<file path="src/rtl/bsh_pkg.sv">
// Shared definitions for the pipelined barrel shifter: mode encodings and field widths.
package bsh_pkg;

    localparam int MODE_W = 3;

    typedef logic [MODE_W-1:0] mode_t;

    localparam mode_t MODE_ROL = 3'b000;
    localparam mode_t MODE_ROR = 3'b001;
    localparam mode_t MODE_SLL = 3'b010;
    localparam mode_t MODE_SRL = 3'b011;
    localparam mode_t MODE_SRA = 3'b100;

endpackage

</file>
<file path="src/rtl/bsh_stage.sv">
// One combinational barrel-shifter stage moving data by SH positions when enabled.
// BSH_SRA_EN selects sign fill for MODE_SRA; otherwise MODE_SRA behaves as MODE_SRL.
module bsh_stage
    import bsh_pkg::*;
#(
    parameter int N  = 8,
    parameter int SH = 1
) (
    input  logic [N-1:0] a,
    input  logic         en,
    input  mode_t        mode,
    input  logic         sign,
    output logic [N-1:0] y
);

    // Rotation wraps modulo N, so a stage of 2^i >= N still rotates correctly.
    localparam int R = SH % N;

    logic [N-1:0] rol;
    logic [N-1:0] ror;

    assign rol = (a << R) | (a >> (N - R));
    assign ror = (a >> R) | (a << (N - R));

`ifdef BSH_SRA_EN
    logic [N-1:0] sra_fill;
    assign sra_fill = ~({N{1'b1}} >> SH) & {N{sign}};
`else
    logic unused_sign;
    assign unused_sign = sign;
`endif

    always_comb begin
        // NOTE: default assigned first so no path through this block can infer a latch.
        y = a;
        if (en) begin
            case (mode)
                MODE_ROL: y = rol;
                MODE_ROR: y = ror;
                MODE_SLL: y = a << SH;
`ifdef BSH_SRA_EN
                MODE_SRL: y = a >> SH;
                MODE_SRA: y = (a >> SH) | sra_fill;
`else
                MODE_SRL, MODE_SRA: y = a >> SH;
`endif
                default:  y = a;
            endcase
        end
    end

endmodule

</file>
<file path="src/rtl/bsh_pipe.sv">
// Pipelined barrel shifter with valid/ready stream interface; one amount bit per stage, MSB first.
// BSH_SRA_EN enables the arithmetic right shift mode (sign captured per slot).
module bsh_pipe
    import bsh_pkg::*;
#(
    parameter int  N           = 8,
    parameter int  STG_PER_REG = 1,
    localparam int W           = $clog2(N)
) (
    input  logic              iClk,
    input  logic              iRst_n,
    input  logic              iValid,
    output logic              oReady,
    input  logic [N-1:0]      iA,
    input  logic [W-1:0]      iAmt,
    input  logic [MODE_W-1:0] iMode,
    output logic              oValid,
    input  logic              iReady,
    output logic [N-1:0]      oY,
    output logic              oBusy
);

    localparam int L = (W + STG_PER_REG - 1) / STG_PER_REG;

    logic [L-1:0] valid_q;
    logic [L-1:0] load;
    logic [L-1:0] in_valid;
    logic [N-1:0] data_q   [L];
    logic [W-1:0] amt_q    [L];
    mode_t        mode_q   [L];
    logic [N-1:0] slot_d   [L];
    logic [W-1:0] slot_amt [L];
    mode_t        slot_mode[L];
`ifdef BSH_SRA_EN
    logic         sign_q   [L];
    logic         slot_sign[L];
`endif

    // Stage j consumes amount bit W-1-j; stages of slot K read slot K-1 (or the inputs for K=0).
    for (genvar j = 0; j < W; j++) begin : g_stage
        localparam int K = j / STG_PER_REG;
        logic [N-1:0] a_in;
        logic [N-1:0] y_out;
        logic         en;
        mode_t        mode_in;
        logic         sign_in;

        if (K == 0) begin : g_src_in
            assign en      = iAmt[W-1-j];
            assign mode_in = iMode;
`ifdef BSH_SRA_EN
            assign sign_in = iA[N-1];
`else
            assign sign_in = 1'b0;
`endif
        end else begin : g_src_slot
            assign en      = amt_q[K-1][W-1-j];
            assign mode_in = mode_q[K-1];
`ifdef BSH_SRA_EN
            assign sign_in = sign_q[K-1];
`else
            assign sign_in = 1'b0;
`endif
        end

        if (j % STG_PER_REG != 0) begin : g_chain
            assign a_in = g_stage[j-1].y_out;
        end else if (K == 0) begin : g_head_in
            assign a_in = iA;
        end else begin : g_head_slot
            assign a_in = data_q[K-1];
        end

        bsh_stage #(
            .N  (N),
            .SH (1 << (W - 1 - j))
        ) u_stage (
            .a    (a_in),
            .en   (en),
            .mode (mode_in),
            .sign (sign_in),
            .y    (y_out)
        );
    end

    for (genvar k = 0; k < L; k++) begin : g_slot
        localparam int LAST = (((k + 1) * STG_PER_REG < W) ? (k + 1) * STG_PER_REG : W) - 1;

        assign slot_d[k] = g_stage[LAST].y_out;
        if (k == 0) begin : g_first
            assign in_valid[k]  = iValid;
            assign slot_amt[k]  = iAmt;
            assign slot_mode[k] = iMode;
`ifdef BSH_SRA_EN
            assign slot_sign[k] = iA[N-1];
`endif
        end else begin : g_next
            assign in_valid[k]  = valid_q[k-1];
            assign slot_amt[k]  = amt_q[k-1];
            assign slot_mode[k] = mode_q[k-1];
`ifdef BSH_SRA_EN
            assign slot_sign[k] = sign_q[k-1];
`endif
        end
    end

    // A slot loads when any slot from it to the output is empty or the output drains.
    always_comb begin
        load = '0;
        for (int k = 0; k < L; k++) begin
            load[k] = iReady;
            for (int m = k; m < L; m++) begin
                if (!valid_q[m]) load[k] = 1'b1;
            end
        end
    end

    always_ff @(posedge iClk or negedge iRst_n) begin
        if (!iRst_n) begin
            valid_q <= '0;
            // NOTE: slot payloads are reset too, so oY reads 0 after reset rather than stale data.
            for (int k = 0; k < L; k++) begin
                data_q[k] <= '0;
                amt_q[k]  <= '0;
                mode_q[k] <= MODE_ROL;
`ifdef BSH_SRA_EN
                sign_q[k] <= 1'b0;
`endif
            end
        end else begin
            for (int k = 0; k < L; k++) begin
                if (load[k]) begin
                    valid_q[k] <= in_valid[k];
                    if (in_valid[k]) begin
                        data_q[k] <= slot_d[k];
                        amt_q[k]  <= slot_amt[k];
                        mode_q[k] <= slot_mode[k];
`ifdef BSH_SRA_EN
                        sign_q[k] <= slot_sign[k];
`endif
                    end
                end
            end
        end
    end

    assign oReady = load[0];
    assign oValid = valid_q[L-1];
    assign oY     = data_q[L-1];
    assign oBusy  = |valid_q;

endmodule

</file>
<file path="config.mk">
export PLATFORM = asap7
export DESIGN_NAME = bsh_pipe
export DESIGN_NICKNAME = d
export VERILOG_FILES = /design/src/rtl/bsh_pkg.sv /design/src/rtl/bsh_stage.sv /design/src/rtl/bsh_pipe.sv
export SDC_FILE = /design/constraint.sdc
export NUM_CORES = 1
export LEC_CHECK = 0
export BUFFER_PORTS_ARGS = -buffer_cell BUFx2_ASAP7_75t_R
export CORE_MARGIN = 0.5
export CORE_UTILIZATION = 59
export CORNER = WC
export DETAILED_ROUTE_END_ITERATION = 12
export PLACE_DENSITY = 0.82
export SLEW_MARGIN = 20
export SYNTH_ARGS = -nofsm -noshare
export SYNTH_HDL_FRONTEND = slang
export SYNTH_SLANG_ARGS = --single-unit
</file>
<file path="constraint.sdc">
# times in ps, capacitances in fF
create_clock -name iClk -period 495 [get_ports iClk]
set_clock_uncertainty 10 [all_clocks]
set_input_delay 24.75 -clock iClk [delete_from_list [all_inputs] [get_ports iClk]]
set_output_delay 24.75 -clock iClk [all_outputs]
set_load 2 [all_outputs]
</file>
==> results_dict.tcl, run 1 <==
set metrics [dict create \
    maxSlewHeadroom_pct 54.1 \
    clk_path_buf_depth 2 \
    insertedDiodeCount 0 \
    routedWlPerCell_um 1.53 \
    drtIter0Drc 76 \
    ir_worst_vdd_mv 1.50 \
    syn_area_per_cell_um2 0.137 \
    syn_area_um2 33.6 \
    ys_async_sr_fraction_pct 100 \
    final_hold_viol_count 0 \
    final_cells 384 \
    synth_ff_type "DFFASRHQNx1" \
    clockPowerShare_pct 14.6 \
    syn2layout_area_growth_pct 19.1 \
    synth_largest_area_cell "DFFASRHQNx1" \
    fillers 296 \
    post_cts_resized 0 \
    clk_pin_slew_ps 45 \
    synth.yosys.seq_area_share_pct 40.6 \
    die_area_um2 73.0 \
    crit_type "register to register" \
    setup_slack_ps 66.4 \
    place_area_um2 37.2 \
    cap_violations 0 \
    hold_ws_ps 7.09 \
    switching_share_pct 36.3 \
    syn_inst 245 \
    fp-row-count 27 \
    grt_overflow 0 \
    die_width_um 8.55 \
    p_switching_mw 0.0904 \
    cts_tree "built" \
    fin_crit_ps 429 \
    p_int_mw 0.158 \
    hold_buffers 22 \
    cts-root-buf "BUFx2" \
    cp.arrival_ps 466 \
    crit_path_start_kind "register" \
    utilization_pct 73.6 \
    clock_latency_ps 74 \
    routed_wl_um 589 \
    place_worst_setup_slack_ps 98.9 \
    post-dp-hpwl_um 436 \
    totalPowerFinal_mw 0.249 \
    grt.total_usage_pct 11.1 \
    h-tree-depth 2 \
    finalMaxSlewViolations 0 \
    crit_required_ps 532 \
    core-area_um2 54.3 \
    grt_pass1_vias 2299 \
    setup_tns_ps 0 \
    io_buffers 28 \
    period_share_pct 86.6 \
    start_util_pct 61.8 \
    cts_setup_buffers 0 \
    ys_top_cells_by_count "41 x AO21x1, 36 x DFFASRHQNx1, 35 x INVx1" \
    place_inst 350 \
    seqPwrFrac_pct 43.4 \
    worstPathMaxFanout 12 \
    endpoint_kind "register" \
    die_y_um 8.55 \
    yosys_warnings 1 \
    combPwrFrac_pct 42.0 \
    hp-class "primary input to register" \
    grt_pass1_wl_um 998 \
    power.density_nw_per_um2 6220 \
    route.detailed.drc 0 \
    yosysMostFrequentCell "AO21x1" \
    status "finished, final reports clean" \
    ios 29 \
    finalInstanceArea_um2 40.0 \
    max_clock_freq_mhz 2330 \
    grt_max_degree 37 \
    final_nets 348 \
    synth.distinct_cells 29 \
    ys_seq_elements 36 \
    rsz0062_at_grt "no" \
    ant_nets 0 \
    netlist_top_cells_area "DFFASRHQNx1 41%, AO21x1 11%, AND3x1 6.5%" \
    drive_gt1_share_pct 31.5 \
    p_leak_nw 341 \
    vias 2524 \
    place_congestion 0.591 \
    worst_pin_slew_ps 147 \
    viasPerCell 6.57 \
    numCtsBuffers 5 \
    synth_top_area_share_pct 40.6 \
    finalSetupViolCount 0 \
    dr.pass1.iters 4 \
    cts.sinks 36 \
]
==> sequential cells by signal (all words and copies together) (netlist names) <==
name and count:
oY 8, g_stage.mode_in 6, amt_q 3, valid_q 3
g_stage.a_in 16
==> cell type report <==
cell class / count / area, µm² / share of cell area, %
Sequential cell: 36 / 13.6 / 34.1
Tie cell: 36 / 1.57 / 3.94
Tap cell: 54 / 1.57 / 3.94
Inverter: 36 / 1.59 / 3.97
Clock buffer: 7 / 0.642 / 1.60
Multi-Input combinational cell: 157 / 16.5 / 41.3
Timing Repair Buffer: 58 / 4.43 / 11.1
==> placed cells by master, fill, tap and decap left out <==
| master | count |
|---|---|
| BUFx2 | 62 |
| AO21x1 | 41 |
| DFFASRHQNx1 | 36 |
| TIEHIx1 | 36 |
| INVx1 | 35 |
| AND3x1 | 25 |
| OA211x2 | 16 |
| OA21x2 | 13 |
| NAND2x1 | 11 |
| AO221x1 | 8 |
| OR3x1 | 8 |
| OAI22x1 | 5 |
| AOI221x1 | 5 |
| OAI21x1 | 4 |
| AND2x2 | 3 |
| AND4x1 | 3 |
| NOR2x1 | 3 |
| NAND2x2 | 2 |
| AND2x4 | 2 |
| NOR3x1 | 2 |
| BUFx10 | 2 |
| OR4x1 | 1 |
| AOI211x1 | 1 |
| OR2x2 | 1 |
| INVx2 | 1 |
| AOI21x1 | 1 |
| AOI22x1 | 1 |
| AO221x2 | 1 |
| BUFx6f | 1 |
==> worst max-delay path, cell delays in order, from the launching register on <==
cell	delay, ps
DFFASRHQNx1	122
OR4x1	103
NAND2x2	59
AO221x1	46
BUFx2	27
OA21x2	30
==> worst paths after layout <==
path / start / to / slack [ps] / cells past startpoint
max: valid_q[1] / g_stage[1].a_in[5] / 66 / 5
min: iAmt[1] / amt_q[7] / 7 / 4
max reg2reg: valid_q[1] / g_stage[1].a_in[5] / 66 / 5
min reg2reg: valid_q[0] / valid_q[1] / 84 / 1
max in group asynchronous: iRst_n / amt_q[6] / 414 / 5
min in group asynchronous: iRst_n / valid_q[0] / 27 / 5
==> power groups by stage <==
| stage | clock [mW] | sequential, mW | combinational, mW |
|---|---|---|---|
| 3_3_place_gp | 0 | 0.110 | 0.0996 |
| 6_report | 0.0365 | 0.108 | 0.104 |
| 2_1_floorplan | 0 | 0.104 | 0.0986 |
| 3_5_place_dp | 0 | 0.110 | 0.101 |
| 5_1_grt | 0.0391 | 0.109 | 0.110 |
| 4_1_cts | 0.0369 | 0.108 | 0.103 |
==> per-layer routing <==
metal | wire length [µm] | global-route usage (%)
M7 | 0 | 0
M6 | 0 | 0
M5 | 12 | 2.91
M4 | 38 | 2.14
M3 | 331 | 26.4
M2 | 207 | 21.9
==> cells by family (layout without fill, tap and decap cells) <==
kind of cell,after synthesis,in the layout,synth area share (%)
AO/OA/AOI/OAI,96,96,32.0
buffers and inverters,51,101,10.0
flip-flops,36,36,40.6
other,1,36,0.130
AND/OR/NAND/NOR,61,61,17.2
Note: power is estimated with default switching activity, not from simulation.
==> run 2: changes to the inputs <==
--- a/config.mk
+++ b/config.mk
@@ -10,6 +10,7 @@
 export CORE_UTILIZATION = 59
 export CORNER = WC
 export DETAILED_ROUTE_END_ITERATION = 12
+export GPL_TIMING_DRIVEN = 0
 export PLACE_DENSITY = 0.82
 export SLEW_MARGIN = 20
 export SYNTH_ARGS = -nofsm -noshare
==> results_dict.tcl, run 2 (synthesized netlist as in run 1, its figures left out) <==
set metrics [dict create \
    final_nets 358 \
    place_congestion 0.582 \
    syn2layout_area_growth_pct 22.9 \
    period_share_pct 83.7 \
    final_common_cell "BUFx2" \
    dr.pass1.iters 4 \
    finalMaxSlewViolations 0 \
    numCtsBuffers 5 \
    place_worst_setup_slack_ps 108 \
    crit_required_ps 534 \
    final_cell_mix "62 x BUFx2, 41 x AO21x1, 36 x DFFASRHQNx1, 36 x TIEHIx1, 35 x INVx1" \
    ant_nets 0 \
    insertedDiodeCount 0 \
    ios 29 \
    cp_slowest_cell "DFFASRHQNx1" \
    rsz0062_at_grt "no" \
    cts_tree "built" \
    die_area_um2 73.0 \
    path_delay_family "flip-flops" \
    grt.total_usage_pct 11.3 \
    die_width_um 8.55 \
    rrSetupSlack_ps 81 \
    clk_path_buf_depth 2 \
    grt_pass1_wl_um 1000 \
    worstReg2RegStart "valid_q[1]" \
    worst_pin_slew_ps 222 \
    core-area_um2 54.3 \
    switching_share_pct 35.2 \
    routedWlPerCell_um 1.55 \
    grt_pass1_vias 2302 \
    die_y_um 8.55 \
    cts-root-buf "BUFx2" \
    combPwrFrac_pct 45.7 \
    grt_overflow 0 \
    drtIter0Drc 72 \
    drive_gt1_share_pct 33.5 \
    vias 2567 \
    finalSetupViolCount 0 \
    r2r_end "g_stage[1].a_in[3]" \
    reg2reg_depth 7 \
    crit_type "register to register" \
    setup_slack_ps 80.6 \
    largest_register_ffs 16 \
    hold_ws_ps 7.14 \
    status "finished, final reports clean" \
    cap_violations 0 \
    io_buffers 28 \
    p_int_mw 0.171 \
    routed_wl_um 609 \
    power.density_nw_per_um2 6420 \
    clk_pin_slew_ps 49 \
    max_clock_freq_mhz 2410 \
    post_cts_resized 0 \
    crit_path_start_kind "register" \
    cp-startpoint "valid_q[1]" \
    setup_tns_ps 0 \
    post-dp-hpwl_um 436 \
    h-tree-depth 2 \
    start_util_pct 61.8 \
    cts.sinks 36 \
    hp-class "primary input to register" \
    p_switching_mw 0.0933 \
    clock_latency_ps 77 \
    grt_max_degree 35 \
    seqPwrFrac_pct 39.5 \
    endpoint_kind "register" \
    clockPowerShare_pct 14.8 \
    p_leak_nw 365 \
    route.detailed.drc 0 \
    slowest_delay_ps 125 \
    cpMostUsedCell "BUFx6f" \
    viasPerCell 6.52 \
    worstPathMaxFanout 10 \
    fillers 298 \
    ir_worst_vdd_mv 1.58 \
    final_hold_viol_count 0 \
    utilization_pct 76.0 \
    cp.depth 7 \
    fp-row-count 27 \
    cp.arrival_ps 453 \
    endpoint "g_stage[1].a_in[3]" \
    crit_chain "OR4x1, BUFx6f, NAND2x2, BUFx6f, AO221x1, BUFx2, OA21x2" \
    maxSlewHeadroom_pct 30.6 \
    worst-path-buf-inv 3 \
    fin_crit_ps 414 \
]
[run 2: cell types whose count changed in the layout (fill, tap and decap cells not counted), sizes merged]
cell | before | now
BUF | 65 | 75
[run 2: per-layer routing]
metal  track usage, %  wire, µm  part of all wire [%]
M7                  0         0                     0
M6                  0         0                     0
M5               3.22        12                   2.0
M4               2.31        49                   8.0
M3               26.1       337                    55
M2               23.0       210                    34
[run 2: how the worst min path moves through the flow]
stage / cells past startpoint / startpoint / to / slack (ps)
floorplan: 0 / iRst_n / amt_q[3] / -13
global placement: 2 / iAmt[0] / amt_q[6] / 51
detailed placement: 2 / iAmt[0] / amt_q[6] / 54
CTS: 4 / iAmt[1] / amt_q[7] / 5
global route: 4 / iAmt[1] / amt_q[7] / 3
finish: 4 / iAmt[1] / amt_q[7] / 7
[run 2: layout make-up]
cell class / count / area (µm²) / share of cell area [%]
plain buffers: 15 / 1.78 / 4.31
clock buffers: 7 / 0.714 / 1.73
inverters: 36 / 1.59 / 3.85
multi-input cells: 157 / 16.5 / 40.1
flip-flops and latches: 36 / 13.6 / 33.1
well taps: 54 / 1.57 / 3.81
tie cells: 36 / 1.57 / 3.81
repair buffers: 53 / 3.86 / 9.36
[run 2: what timing repair did]
action	CTS	global route
setup buffers	0	0
endpoints found under the hold margin	52	0
hold buffers	25	0
[run 2: per-stage QoR]
stage          cells  power [mW]  instance area (µm²)
2_1_floorplan    280       0.202                 35.1
3_3_place_gp     362       0.223                 38.7
3_5_place_dp     362       0.224                 38.7
4_1_cts          394       0.265                 41.3
5_1_grt          394       0.274                 41.3
6_report         394       0.265                 41.3
[run 2: power by group through the flow]
stage / Sequential [mW] / Combinational, mW / Clock [mW]
floorplan: 0.104 / 0.0986 / 0
global placement: 0.106 / 0.117 / 0
detailed placement: 0.106 / 0.118 / 0
CTS: 0.105 / 0.121 / 0.0396
global route: 0.106 / 0.127 / 0.0410
finish: 0.105 / 0.121 / 0.0393
[run 2: tightest hold or removal path, delay by kind of cell]
kind,cells,cell delay (ps)
buffers and inverters,2,49
and+or+nand+nor,1,22
AOI/OAI and AO/OA,1,26
==> run 3: changes to the inputs <==
==> constraint.sdc (replaced) <==
# times in ps, capacitances in fF
create_clock -name iClk -period 390 [get_ports iClk]
set_clock_uncertainty 10 [all_clocks]
set_input_delay 19.5 -clock iClk [delete_from_list [all_inputs] [get_ports iClk]]
set_output_delay 19.5 -clock iClk [all_outputs]
set_load 2 [all_outputs]
==> results_dict.tcl, run 3 (synthesized netlist as in run 1, its figures left out) <==
set metrics [dict create \
    crit_type "register to register" \
    die_y_um 8.55 \
    die_width_um 8.55 \
    place_worst_setup_slack_ps 3.45 \
    fp-row-count 27 \
    p_switching_mw 0.119 \
    ios 29 \
    cts-root-buf "BUFx2" \
    largest_register_ffs 16 \
    min_from "iMode[1]" \
    drive_gt1_share_pct 34.5 \
    maxSlewHeadroom_pct 65.7 \
    syn2layout_area_growth_pct 25.0 \
    viasPerCell 6.60 \
    vias 2634 \
    insertedDiodeCount 0 \
    cp_slowest_cell "DFFASRHQNx1" \
    hp-class "primary input to register" \
    worst_pin_slew_ps 110 \
    final_common_cell "BUFx2" \
    cts.sinks 36 \
    seqPwrFrac_pct 39.2 \
    crit_path_start_kind "register" \
    path_delay_family "flip-flops" \
    grt_overflow 0 \
    max_clock_freq_mhz 2600 \
    grt.total_usage_pct 11.0 \
    fillers 290 \
    setup_slack_ps 5.96 \
    dr.pass1.iters 5 \
    drtIter0Drc 69 \
    place_area_um2 38.7 \
    post-dp-hpwl_um 436 \
    crit_chain "INVx1, NAND2x2, OR3x1, OA211x2, BUFx6f" \
    ant_nets 0 \
    combPwrFrac_pct 46.0 \
    start_util_pct 61.8 \
    switching_share_pct 35.2 \
    gr-max-usage-layer "M3" \
    cp.arrival_ps 458 \
    clk_pin_slew_ps 49 \
    routed_wl_um 623 \
    grt_pass1_vias 2263 \
    route.detailed.drc 0 \
    rsz0062_at_grt "yes" \
    io_buffers 28 \
    numCtsBuffers 5 \
    worst-path-buf-inv 2 \
    die_area_um2 73.0 \
    cts_tree "built" \
    p_leak_nw 379 \
    finalInstanceArea_um2 42.0 \
    h-tree-depth 2 \
    grtUsagem2_pct 21.5 \
    finalMaxSlewViolations 0 \
    p_int_mw 0.219 \
    utilization_pct 77.3 \
    final_cell_mix "64 x BUFx2, 41 x AO21x1, 36 x DFFASRHQNx1, 36 x TIEHIx1, 35 x INVx1" \
    crit_required_ps 464 \
    slowest_delay_ps 122 \
    period_share_pct 98.5 \
    clock_latency_ps 77 \
    worstPathMaxFanout 10 \
    final_nets 363 \
    clockPowerShare_pct 14.8 \
    use_m4_pct 2.43 \
    place_congestion 0.582 \
    routedWlPerCell_um 1.56 \
    cap_violations 0 \
    ir_worst_vdd_mv 2.10 \
    hold_ws_ps 8.12 \
    core-area_um2 54.3 \
    fin_crit_ps 384 \
    grt.m3_usage_pct 25.9 \
    clk_path_buf_depth 2 \
    final_hold_viol_count 0 \
    grt_pass1_wl_um 980 \
    worstReg2RegStart "valid_q[1]" \
    status "finished, final reports clean" \
    endpoint_kind "register" \
    power.density_nw_per_um2 8080 \
    grt_max_degree 37 \
    finalSetupViolCount 0 \
    cp-startpoint "valid_q[1]" \
]
==> run 3: cell types whose count changed in the layout (fill, tap and decap cells not counted), sizes merged <==
cell / change
BUF: +5
==> run 3: area by class of cell <==
cell class	count	area [µm²]	area share [%]
tie cells	36	1.57	3.75
inverters	36	1.59	3.79
flip-flops and latches	36	13.6	32.5
repair buffers	58	4.51	10.7
clock buffers	7	0.714	1.70
plain buffers	15	1.84	4.38
multi-input cells	157	16.5	39.4
well taps	54	1.57	3.75
==> run 3: worst register-to-register path, stage by stage (launching register included) <==
cell	delay, ps
DFFASRHQNx1	122
INVx1	69
NAND2x2	49
OR3x1	54
OA211x2	59
BUFx6f	27
==> run 3: power groups by stage <==
stage / clock network, mW / registers, mW / logic [mW]
after global routing: 0.0520 / 0.134 / 0.163
final: 0.0501 / 0.133 / 0.156
after detailed placement: 0 / 0.135 / 0.149
after floorplan: 0 / 0.131 / 0.125
after CTS: 0.0503 / 0.133 / 0.152
after global placement: 0 / 0.135 / 0.148
==> run 3: final timing paths <==
kind | endpoint | cells after the start | slack [ps]
max in group asynchronous | g_stage[2].a_in[5] | 6 | 280
setup / recovery | oY[0] | 5 | 6
min in group asynchronous | valid_q[2] | 5 | 9
hold / removal | g_stage[1].mode_in[1] | 4 | 8
setup reg to reg | oY[0] | 5 | 6
hold reg to reg | valid_q[1] | 1 | 73
==> run 3: metal layers <==
layer | wire, µm | share of wire (%) | up-vias
M3 | 352 | 57 | 164
M2 | 208 | 33 | 1419
M4 | 50 | 8.0 | 16
M1 | - | - | 1035
M5 | 12 | 1.9 | 0
M6 | 0 | 0 | 0
M7 | 0 | 0 | -
==> run 3: stage by stage <==
stage / power (mW) / setup TNS (ps) / std cells
after global placement: 0.283 / 0 / 362
after global routing: 0.349 / -10.4 / 399
final: 0.339 / 0 / 399
after CTS: 0.335 / 0 / 390
after floorplan: 0.256 / 0 / 280
after detailed placement: 0.285 / 0 / 362
==> run 3: repair_timing <==
item,in CTS,in global routing
hold endpoints to repair,52,3
gates resized for setup,0,2
setup endpoints to repair,0,11
setup buffers,0,5
hold buffers,21,2
